===== config.mk =====
export PLATFORM = asap7
export DESIGN_NAME = pipe_hazard_ctrl
export DESIGN_NICKNAME = d
export VERILOG_FILES = /design/src/rtl/pipe_hazard_ctrl.sv
export SDC_FILE = /design/constraint.sdc
export NUM_CORES = 1
export LEC_CHECK = 0
export BUFFER_PORTS_ARGS = -buffer_cell BUFx4_ASAP7_75t_R
export CORE_ASPECT_RATIO = 0.75
export CORE_MARGIN = 1.5
export CORE_UTILIZATION = 45
export CORNER = BC
export DETAILED_ROUTE_END_ITERATION = 10
export PLACE_DENSITY = 0.8
export SYNTH_ARGS = -nofsm -noshare
export SYNTH_HDL_FRONTEND = slang
export SYNTH_SLANG_ARGS = --single-unit

===== constraint.sdc =====
# times in ps, capacitances in fF
create_clock -name clk -period 412 [get_ports clk]
set_input_delay 61.8 -clock clk [delete_from_list [all_inputs] [get_ports clk]]
set_output_delay 61.8 -clock clk [all_outputs]
set_load 2 [all_outputs]

===== src/rtl/pipe_hazard_ctrl.sv =====
// +--------------------------------------------------------------------------+
// | pipe_hazard_ctrl: scoreboard, forwarding, load-use/branch hazards and    |
// | memory-handshake freeze for the 5-stage core.        Revision: 1.0       |
// +--------------------------------------------------------------------------+
`default_nettype none

module pipe_hazard_ctrl #(
   parameter int REG_ADDR_WIDTH = 5,
   parameter int MEM_TIMEOUT    = 16,
   parameter int CNT_WIDTH      = 16
) (
   input  logic                      clk,
   input  logic                      rst,
   input  logic [REG_ADDR_WIDTH-1:0] rs1d,
   input  logic [REG_ADDR_WIDTH-1:0] rs2d,
   input  logic [REG_ADDR_WIDTH-1:0] rdd,
   input  logic                      regwrited,
   input  logic                      loadd,
   input  logic [REG_ADDR_WIDTH-1:0] rs1e,
   input  logic [REG_ADDR_WIDTH-1:0] rs2e,
   input  logic                      pcsrce,
   input  logic                      mem_req_m,
   input  logic                      mem_ack,
   output logic                      stallf,
   output logic                      stalld,
   output logic                      stall_em,
   output logic                      flushd,
   output logic                      flushe,
   output logic                      bubble_w,
   output logic [1:0]                forwardae,
   output logic [1:0]                forwardbe,
   output logic                      mem_err,
   output logic [CNT_WIDTH-1:0]      stall_cnt
);

   localparam int WCNT_W = (MEM_TIMEOUT > 2) ? $clog2(MEM_TIMEOUT) : 1;
   localparam logic [WCNT_W-1:0] WCNT_LAST = WCNT_W'(MEM_TIMEOUT - 1);

   typedef enum logic [1:0] {
      ST_IDLE = 2'd0,
      ST_WAIT = 2'd1,
      ST_ERR  = 2'd2
   } mem_state_t;

   mem_state_t                state_q, state_d;
   logic [WCNT_W-1:0]         wcnt_q, wcnt_d;
   logic [CNT_WIDTH-1:0]      stall_cnt_q, stall_cnt_d;
   logic [REG_ADDR_WIDTH-1:0] rd_e_q, rd_e_d, rd_m_q, rd_m_d, rd_w_q, rd_w_d;
   logic                      we_e_q, we_e_d, we_m_q, we_m_d, we_w_q, we_w_d;
   logic                      ld_e_q, ld_e_d, ld_m_q, ld_m_d;
   logic                      mem_stall;
   logic                      load_use;

   assign mem_stall = (mem_req_m && !mem_ack && (state_q != ST_ERR)) || (state_q == ST_ERR);
   assign load_use  = ld_e_q && we_e_q && (rd_e_q != '0) && ((rd_e_q == rs1d) || (rd_e_q == rs2d));
   assign mem_err   = (state_q == ST_ERR);
   assign stall_cnt = stall_cnt_q;

   // A load in M has no data yet, so only W can supply its result.
   always_comb begin
      forwardae = 2'b00;
      forwardbe = 2'b00;
      if ((rs1e != '0) && we_m_q && (rd_m_q == rs1e) && !ld_m_q) forwardae = 2'b10;
      else if ((rs1e != '0) && we_w_q && (rd_w_q == rs1e))      forwardae = 2'b01;
      if ((rs2e != '0) && we_m_q && (rd_m_q == rs2e) && !ld_m_q) forwardbe = 2'b10;
      else if ((rs2e != '0) && we_w_q && (rd_w_q == rs2e))      forwardbe = 2'b01;
   end

   always_comb begin
      stallf   = 1'b0;
      stalld   = 1'b0;
      stall_em = 1'b0;
      flushd   = 1'b0;
      flushe   = 1'b0;
      bubble_w = 1'b0;
      if (mem_stall) begin
         stallf   = 1'b1;
         stalld   = 1'b1;
         stall_em = 1'b1;
         bubble_w = 1'b1;
      end else if (pcsrce) begin
         flushd = 1'b1;
         flushe = 1'b1;
      end else if (load_use) begin
         stallf = 1'b1;
         stalld = 1'b1;
         flushe = 1'b1;
      end
   end

   always_comb begin
      rd_e_d = rd_e_q;
      we_e_d = we_e_q;
      ld_e_d = ld_e_q;
      rd_m_d = rd_m_q;
      we_m_d = we_m_q;
      ld_m_d = ld_m_q;
      rd_w_d = rd_w_q;
      we_w_d = we_w_q;
      if (mem_stall) begin
         we_w_d = 1'b0;
      end else begin
         if (flushe) begin
            rd_e_d = '0;
            we_e_d = 1'b0;
            ld_e_d = 1'b0;
         end else begin
            rd_e_d = rdd;
            we_e_d = regwrited;
            ld_e_d = loadd;
         end
         rd_m_d = rd_e_q;
         we_m_d = we_e_q;
         ld_m_d = ld_e_q;
         rd_w_d = rd_m_q;
         we_w_d = we_m_q;
      end
   end

   always_comb begin
      state_d     = state_q;
      wcnt_d      = wcnt_q;
      stall_cnt_d = stall_cnt_q;
      if (stallf && (stall_cnt_q != '1)) stall_cnt_d = stall_cnt_q + CNT_WIDTH'(1);
      case (state_q)
         ST_IDLE: begin
            if (mem_req_m && !mem_ack) begin
               state_d = ST_WAIT;
               wcnt_d  = WCNT_W'(1);
            end
         end
         ST_WAIT: begin
            if (mem_ack)                  state_d = ST_IDLE;
            else if (wcnt_q == WCNT_LAST) state_d = ST_ERR;
            else                          wcnt_d  = wcnt_q + WCNT_W'(1);
         end
         ST_ERR:  state_d = ST_ERR;
         default: state_d = ST_IDLE;
      endcase
   end

   always_ff @(posedge clk) begin
      if (rst) begin
         state_q     <= ST_IDLE;
         wcnt_q      <= '0;
         stall_cnt_q <= '0;
         rd_e_q      <= '0;
         we_e_q      <= 1'b0;
         ld_e_q      <= 1'b0;
         rd_m_q      <= '0;
         we_m_q      <= 1'b0;
         ld_m_q      <= 1'b0;
         rd_w_q      <= '0;
         we_w_q      <= 1'b0;
      end else begin
         state_q     <= state_d;
         wcnt_q      <= wcnt_d;
         stall_cnt_q <= stall_cnt_d;
         rd_e_q      <= rd_e_d;
         we_e_q      <= we_e_d;
         ld_e_q      <= ld_e_d;
         rd_m_q      <= rd_m_d;
         we_m_q      <= we_m_d;
         ld_m_q      <= ld_m_d;
         rd_w_q      <= rd_w_d;
         we_w_q      <= we_w_d;
      end
   end

endmodule

`default_nettype wire


==> flow_summary.ini, run 1 <==
[run_status]
run_status = complete, no violations

[sta]
fmax_mhz = 2980
tightest_slew_ps = 118
finalHoldWorstSlack_ps = 38.5
final.setup.tns_ps = 0
slew_headroom_pct = 63.3
setup_violations = 0
finClkSkew_ps = 3.77
drv_slew = 0
post-route-period-util_pct = 81.3
fin_crit_ps = 335
rsz0062_at_grt = false
hold_violations = 0

[critical_path]
cp_max_fo = 29
crit_top_cell = INVx1
critPathTopFamily = buffers and inverters
critical-path-slowest-cell = DFFHQNx1
crit_path_end_kind = output port
critPathKind = reg -> out
cpPeakStageDelay_ps = 49
critPathArrivalTime_ps = 273
setup.worst_path.start_class = flop
path_cells = INVx1 > AND2x2 > AOI21x1 > INVx1 > BUFx3 > BUFx4
path_buf_inv = 4
r2r_slack_ps = 159
crit_required_ps = 350

[floorplanning]
core_sq_um = 73.6
dieWidth_microns = 13.2
io_pins = 59
fp.dieH_microns = 10.6
rows = 27
dieArea_sq_um = 140
initial_core_util_pct = 47.3

[clock_tree]
cts_tree = built
cts_buffers = 5
cts_sinks = 42
cts_buffer_depth = 2
clk_latency_ps = 40
cts_resized = 0
cts_setup_buffers = 0
ctsHtreeMaxLevel = 2
cts.clk_slew.worst_paths_ps = 28
cts_root_buffer = BUFx2
ctsHoldBuffers = 0

[power]
pwr-share-comb_pct = 20.3
clockPowerShare_pct = 24.6
p_seq_share_pct = 55.1
intPower_mw = 0.222
switchingPower_mw = 0.0817
vdd_drop_max_uv = 2100
switching_share_pct = 26.9
p_leak_nw = 27.6
power.density_nw_per_um2 = 7240

[layout]
drive_gt1_share_pct = 41.3
n_antenna_cell = 0
final_common_cell = BUFx4
area_delta_synth_final_pct = 20.5
fin_area_sq_um = 41.9
mostFrequentLayoutCells = BUFx4, INVx1, DFFHQNx1
fin_nets = 358

[placed_design]
port_buffers = 58
placed_cell_area_sq_um = 41.4
globalplace.congestion = 0.516
hpwl_microns = 547

[grt]
grt_pass1_wl_microns = 1120
gr-total-overflow = 0
grt_pass1_vias = 2286
grt_usage_pct = 6.10
grt_max_degree = 30

[synth]
ys_types = 31
syn_nets = 304
ys_warn_count = 1
synthCells = 272
yosysSeqAreaShare_pct = 35.2
ys_ff_latch = 42
syn_avg_cell_area_sq_um = 0.128
synthArstFlopShare_pct = 0
netlist_area_sq_um = 34.8
synth_ff_type = DFFHQNx1

[drt]
drt_iter0_drc = 61
wl_per_cell_microns = 1.80
via_count = 2558
drc_errors = 0
routed_via_density = 6.71
dr.pass1.iters = 4
wirelength_microns = 686
ant_nets = 0

[min_path]
min_path_type = in -> reg

[job]
max-cap-violations = 0
## registers in the layout (all words and copies together), names as in the netlist
| name | cells |
|---|---|
| wcnt_q | 4 |
| we_e_q | 1 |
| we_m_q | 1 |
| ld_m_q | 1 |
| rd_m_q | 5 |
| rd_w_q | 5 |
| state_q | 2 |
| ld_e_q | 1 |
| stall_cnt | 16 |
| rd_e_q | 5 |
| we_w_q | 1 |
## worst reg2reg max path, delay by kind of cell, from the launching register on
family          cells  stage delay [ps]
compound gates      2               84
flops               1               49
buf+inv             2               48
simple gates        2               33
xor+xnor            1               32
## synthesized netlist by cell type (3+ instances only)
master,number,area share [%]
DFFHQNx1,42,35
AOI211x1,3,1.5
XOR2x2,15,6.9
AOI21x1,4,1.3
NOR2x1,11,2.8
OAI21x1,5,1.7
INVx1,42,5.3
NAND2x1,21,5.3
AO21x1,12,3.0
XNOR2x1,5,2.5
AND4x1,7,2.1
OR3x1,12,3.0
OR4x1,7,2.1
OA21x2,8,2.3
OA211x2,24,8.0
AND3x1,6,1.5
AND2x2,8,2.0
OR5x1,9,3.0
XNOR2x2,8,3.7
BUFx2,9,1.9
## path summary, 6_finish.rpt
kind                      startpoint                   endpoint  cells past startpoint
max reg2reg  state_q[1]$_SDFFE_PP0P_  stall_cnt[0]$_SDFFE_PP0P_                      7
min reg2reg      we_m_q$_SDFFE_PP0N_          we_w_q$_SDFF_PP0_                      2
max          state_q[1]$_SDFFE_PP0P_                   bubble_w                      6
min                              rst     wcnt_q[2]$_SDFFE_PP0P_                      2
## per-stage QoR
step,power (mW),instances,setup WS [ps],util (%)
after floorplan,0.216,272,149,-
after global routing,0.312,381,64.7,57.0
after CTS,0.304,381,77.8,57.0
final,0.304,381,76.9,57.0
after global placement,0.235,373,113,56.2
after detailed placement,0.235,373,109,56.2
## cell families (layout without fill, tap and decap cells)
group	count (synthesis)	in the layout	synth area share, %
simple gates	87	87	23.5
buf+inv	54	109	8.25
compound gates	61	61	19.9
flops	42	42	35.2
xor+xnor	28	28	13.1
## layout make-up
| type | count | area, sq um |
|---|---|---|
| sequential | 42 | 12.2 |
| clock inverter | 1 | 0.0729 |
| timing repair buffer | 59 | 6.01 |
| multi-input combinational | 176 | 19.7 |
| fill | 388 | 31.7 |
| tap | 54 | 1.57 |
| clock buffer | 7 | 0.510 |
| inverter | 42 | 1.84 |
## power by group through the flow
stage	logic [mW]	registers, mW	clock network, mW
after floorplan	0.0442	0.172	0
after global placement	0.0614	0.173	0
after detailed placement	0.0619	0.173	0
after CTS	0.0620	0.167	0.0751
after global routing	0.0642	0.168	0.0798
final	0.0618	0.167	0.0747
## metal layers
layer	GRT usage (%)	vias to the layer above	wire, microns
M7	0	-	0
M6	0	0	0
M5	1.67	0	19
M4	3.06	24	68
M3	9.94	144	272
M2	15.2	1346	325
M1	-	1044	-
Note: power is estimated with default switching activity, not from simulation.
==> inputs of run 2 (changes only) <==
Clock period 412 ps to 310 ps, I/O delays scaled along.
==> run 2 against run 1 <==
  * Die area stayed put
  * Power is 40% higher
  * Clock power is 62% higher
  * Final cell count is 0.26% higher
  * Register-to-register slack worse by 83 ps
  * Utilization is 0.50 points higher
  * Sequential power is 33% higher
  * Combinational power is 34% higher
  * Via count is 0.12% higher
  * Non-clock buffer count is 1 higher
  * Worst setup slack worse by 64 ps
  * Count of clock-buffer cells in the layout stayed put
==> flow_summary.ini, run 2 (same netlist as run 1, synthesis figures left out) <==
[grt]
grt_pass1_vias = 2341
grt_max_degree = 33
gr-total-overflow = 0
grt_usage_pct = 6.09
grt_pass1_wl_microns = 1130

[job]
max-cap-violations = 0

[drt]
drc_errors = 0
ant_nets = 0
routed_via_density = 6.70
drt-m2-wl_microns = 301
dr.pass1.iters = 3
wirelength_microns = 686
dr_wl_m3_microns = 282
via_count = 2561
drt_iter0_drc = 65
wl_m4_microns = 89
wl_per_cell_microns = 1.80

[placed_design]
globalplace.congestion = 0.513
port_buffers = 58
hpwl_microns = 549

[critical_path]
cp_max_fo = 7
crit_required_ps = 264
cpPeakStageDelay_ps = 59
path_cells = XNOR2x2 > OR5x1 > AOI211x1 > NOR2x1 > INVx1 > BUFx4
critical-path-slowest-cell = DFFHQNx1
path_buf_inv = 2
crit_path_end_kind = output port
critPathTopFamily = simple AND/OR/NAND/NOR gates
critPathArrivalTime_ps = 251
critPathKind = reg -> out
setup.worst_path.start_class = flop

[sta]
rsz0062_at_grt = false
fmax_mhz = 3360
drv_slew = 0
tightest_slew_ps = 120
fin_crit_ps = 298
slew_headroom_pct = 62.6
setup_violations = 0
hold_violations = 0
finClkSkew_ps = 3.90
final.setup.tns_ps = 0
post-route-period-util_pct = 96.0

[layout]
area_delta_synth_final_pct = 21.5
n_antenna_cell = 0
largest_register_ffs = 16
mostFrequentLayoutCells = BUFx4, INVx1, DFFHQNx1
final_common_cell = BUFx4
nFillCells = 400
fin_nets = 359
drive_gt1_share_pct = 42.1
fin_util_pct = 57.5

[min_path]
min_path_type = in -> reg

[floorplanning]
io_pins = 59
fp.dieH_microns = 10.6
rows = 27
dieWidth_microns = 13.2
core_sq_um = 73.6
dieArea_sq_um = 140
initial_core_util_pct = 47.3

[clock_tree]
cts_resized = 0
clk_latency_ps = 40
cts_setup_buffers = 0
cts_tree = built
cts_buffers = 5
cts.clk_slew.worst_paths_ps = 30
ctsHoldBuffers = 0
cts_buffer_depth = 2
ctsHtreeMaxLevel = 2
cts_root_buffer = BUFx2
cts_sinks = 42

[power]
total_power_mw = 0.426
power.density_nw_per_um2 = 10100
vdd_drop_max_uv = 3460
p_leak_nw = 28.0

[run_status]
run_status = complete, no violations
## run 2: path summary, 6_finish.rpt
path	cells past startpoint	from	slack, ps	to
setup / recovery	6	rd_e_q[0]$_SDFFE_PP0N_	12	stallf
hold / removal	2	rst	22	wcnt_q[2]$_SDFFE_PP0P_
setup reg to reg	6	stall_cnt[9]$_SDFFE_PP0P_	76	stall_cnt[0]$_SDFFE_PP0P_
hold reg to reg	2	we_m_q$_SDFFE_PP0N_	42	we_w_q$_SDFF_PP0_
## run 2: metal layers
metal / vias to the layer above / share of wire (%) / GRT usage, %
M1: 1046 / - / -
M2: 1338 / 44 / 15.1
M3: 157 / 41 / 10.1
M4: 20 / 13 / 3.42
M5: 0 / 1.7 / 1.17
M6: 0 / 0 / 0
M7: - / 0 / 0
## run 2: area by class of cell
type	count	area [sq um]	area share (%)
inverter	42	1.84	4.34
sequential	42	12.3	29.0
clock buffer	7	0.671	1.59
clock inverter	1	0.102	0.241
tap	54	1.57	3.72
multi-input combinational	176	19.7	46.6
timing repair buffer	60	6.15	14.5
## run 2: worst register-to-register path, stage delays in order (launching register included)
cell,delay (ps)
DFFHQNx1,57
OR4x1,42
OR3x2,32
OR3x1,27
OAI21x1,21
XNOR2x2,32
AND2x2,14
## run 2: through the flow
step	cells	setup slack (ps)	hold WS (ps)	cell area (sq um)
detailed placement	374	53.6	41.3	41.5
global route	382	0.908	21.7	42.3
CTS	382	9.90	21.7	42.3
global placement	374	55.6	41.1	41.5
finish	382	12.5	22.5	42.3
floorplan	272	69.2	40.2	34.8
## run 2: report_power, final
group	switching [mW]	internal (mW)	leakage (nW)
Sequential	0.0104	0.212	6.95
Combinational	0.0310	0.0516	20.5
Clock	0.0703	0.0508	0.571
==> inputs of run 3 (changes only) <==
Settings changed: SETUP_SLACK_MARGIN set to 30.0.
==> run 3 against run 2 <==
  * Power rose by 1.1%
  * Sequential share of layout area fell by 0.63 points
  * Final cell count rose by 3.1%
  * Highest routed layer unchanged
  * Largest cell class unchanged
==> flow_summary.ini, run 3 (same netlist as run 1, synthesis figures left out) <==
[run_status]
run_status = complete, no violations

[critical_path]
rr_startpoint = rd_e_q[1]$_SDFFE_PP0N_
reg2regPathDepth = 7
critPathKind = reg -> out
critPathArrivalTime_ps = 228
r2r_slack_ps = 72
crit_path_end_kind = output port
cp_max_fo = 5
setup.worst_path.start_class = flop
crit_required_ps = 264
regToRegEndpoint = stall_cnt[0]$_SDFFE_PP0P_

[drt]
wl_m4_microns = 90
dr_wl_m3_microns = 292
top_layer = M5
drt_iter0_drc = 70
drc_errors = 0
wirelength_microns = 700
wl_per_cell_microns = 1.78
drt-m2-wl_microns = 302
routed_via_density = 6.67
dr.pass1.iters = 5
ant_nets = 0
via_count = 2628

[floorplanning]
rows = 27
io_pins = 59
fp.dieH_microns = 10.6
dieArea_sq_um = 140
initial_core_util_pct = 47.3
core_sq_um = 73.6
dieWidth_microns = 13.2

[placed_design]
hpwl_microns = 549
globalplace.congestion = 0.513
pre_cts_ws_ps = 53.6
port_buffers = 58

[sta]
final.setup.tns_ps = 0
hold_violations = 0
rsz0062_at_grt = false
setup_violations = 0
tightest_slew_ps = 121
post-route-period-util_pct = 88.6
fin_crit_ps = 275
setup_ws_ps = 35.3
finalHoldWorstSlack_ps = 22.4
fmax_mhz = 3640
slew_headroom_pct = 62.3
drv_slew = 0
finClkSkew_ps = 4.05

[grt]
grt_pass1_wl_microns = 1140
grt_pass1_vias = 2367
grt_usage_pct = 6.16
gr-total-overflow = 0
grt_max_degree = 33

[layout]
n_antenna_cell = 0
mostFrequentLayoutCells = BUFx4, INVx1, DFFHQNx1
area_delta_synth_final_pct = 24.7
largest_register_ffs = 16
drive_gt1_share_pct = 45.0
final_common_cell = BUFx4
fin_nets = 371

[min_path]
hold_depth = 2
min_path_type = in -> reg
min_from = rst
hold_path_end = wcnt_q[2]$_SDFFE_PP0P_

[clock_tree]
clk_latency_ps = 40
cts_sinks = 42
cts_buffer_depth = 2
cts_tree = built
cts_root_buffer = BUFx2
cts_buffers = 5
cts.clk_slew.worst_paths_ps = 30
ctsHtreeMaxLevel = 2

[power]
power.density_nw_per_um2 = 9920
total_power_mw = 0.431
vdd_drop_max_uv = 3360
p_leak_nw = 29.5

[job]
max-cap-violations = 0
run 3: layout make-up:
type / instances / area [sq um]
fill: 398 / 30.2
multi-input combinational: 176 / 19.7
sequential: 42 / 12.3
timing repair buffer: 72 / 7.20
inverter: 42 / 1.84
tap: 54 / 1.57
clock buffer: 7 / 0.671
clock inverter: 1 / 0.102
run 3: layer usage:
metal,up-vias,track usage [%]
M5,0,1.23
M2,1375,15.1
M7,-,0
M4,22,3.39
M1,1070,-
M6,0,0
M3,161,10.4
run 3: critical path: stages, from the launching register on:
cell,delay (ps)
DFFHQNx2,54
XNOR2x2,28
OR5x1,35
AOI211x1,24
NOR2x1,16
INVx1,10
BUFx4,20
run 3: repair_timing:
item                                   in CTS  in global routing
cloned                                      0                  0
endpoints found under the hold margin       0                  0
resized for setup                           5                  0
setup buffers                               4                  8
pin swaps                                   1                  2
hold buffers                                0                  0
setup endpoints to repair                   2                  2
run 3: stage by stage:
step	utilization (%)	std cells	cell area [sq um]
final	59.0	394	43.4
after global routing	59.0	394	43.4
after CTS	58.0	386	42.7
after detailed placement	56.4	374	41.5
after global placement	56.4	374	41.5
after floorplan	-	272	34.8
run 3: worst max-delay path by stage:
stage	start	endpoint	slack, ps	depth (start not counted)
floorplan	rd_e_q[2]$_SDFFE_PP0N_	stallf	69	6
CTS	rd_e_q[0]$_SDFFE_PP0N_	stallf	30	6
global placement	rs1d[3]	stalld	56	7
detailed placement	rs1d[3]	stallf	54	7
finish	rd_e_q[1]$_SDFFE_PP0N_	stallf	35	6
global route	rd_e_q[0]$_SDFFE_PP0N_	stalld	27	6
run 3: power breakdown:
group          switching, mW  leakage (nW)  internal (mW)  total (mW)
logic                 0.0325          21.9         0.0549      0.0873
registers            0.00981          7.07          0.212       0.222
clock network         0.0704         0.571         0.0508       0.121
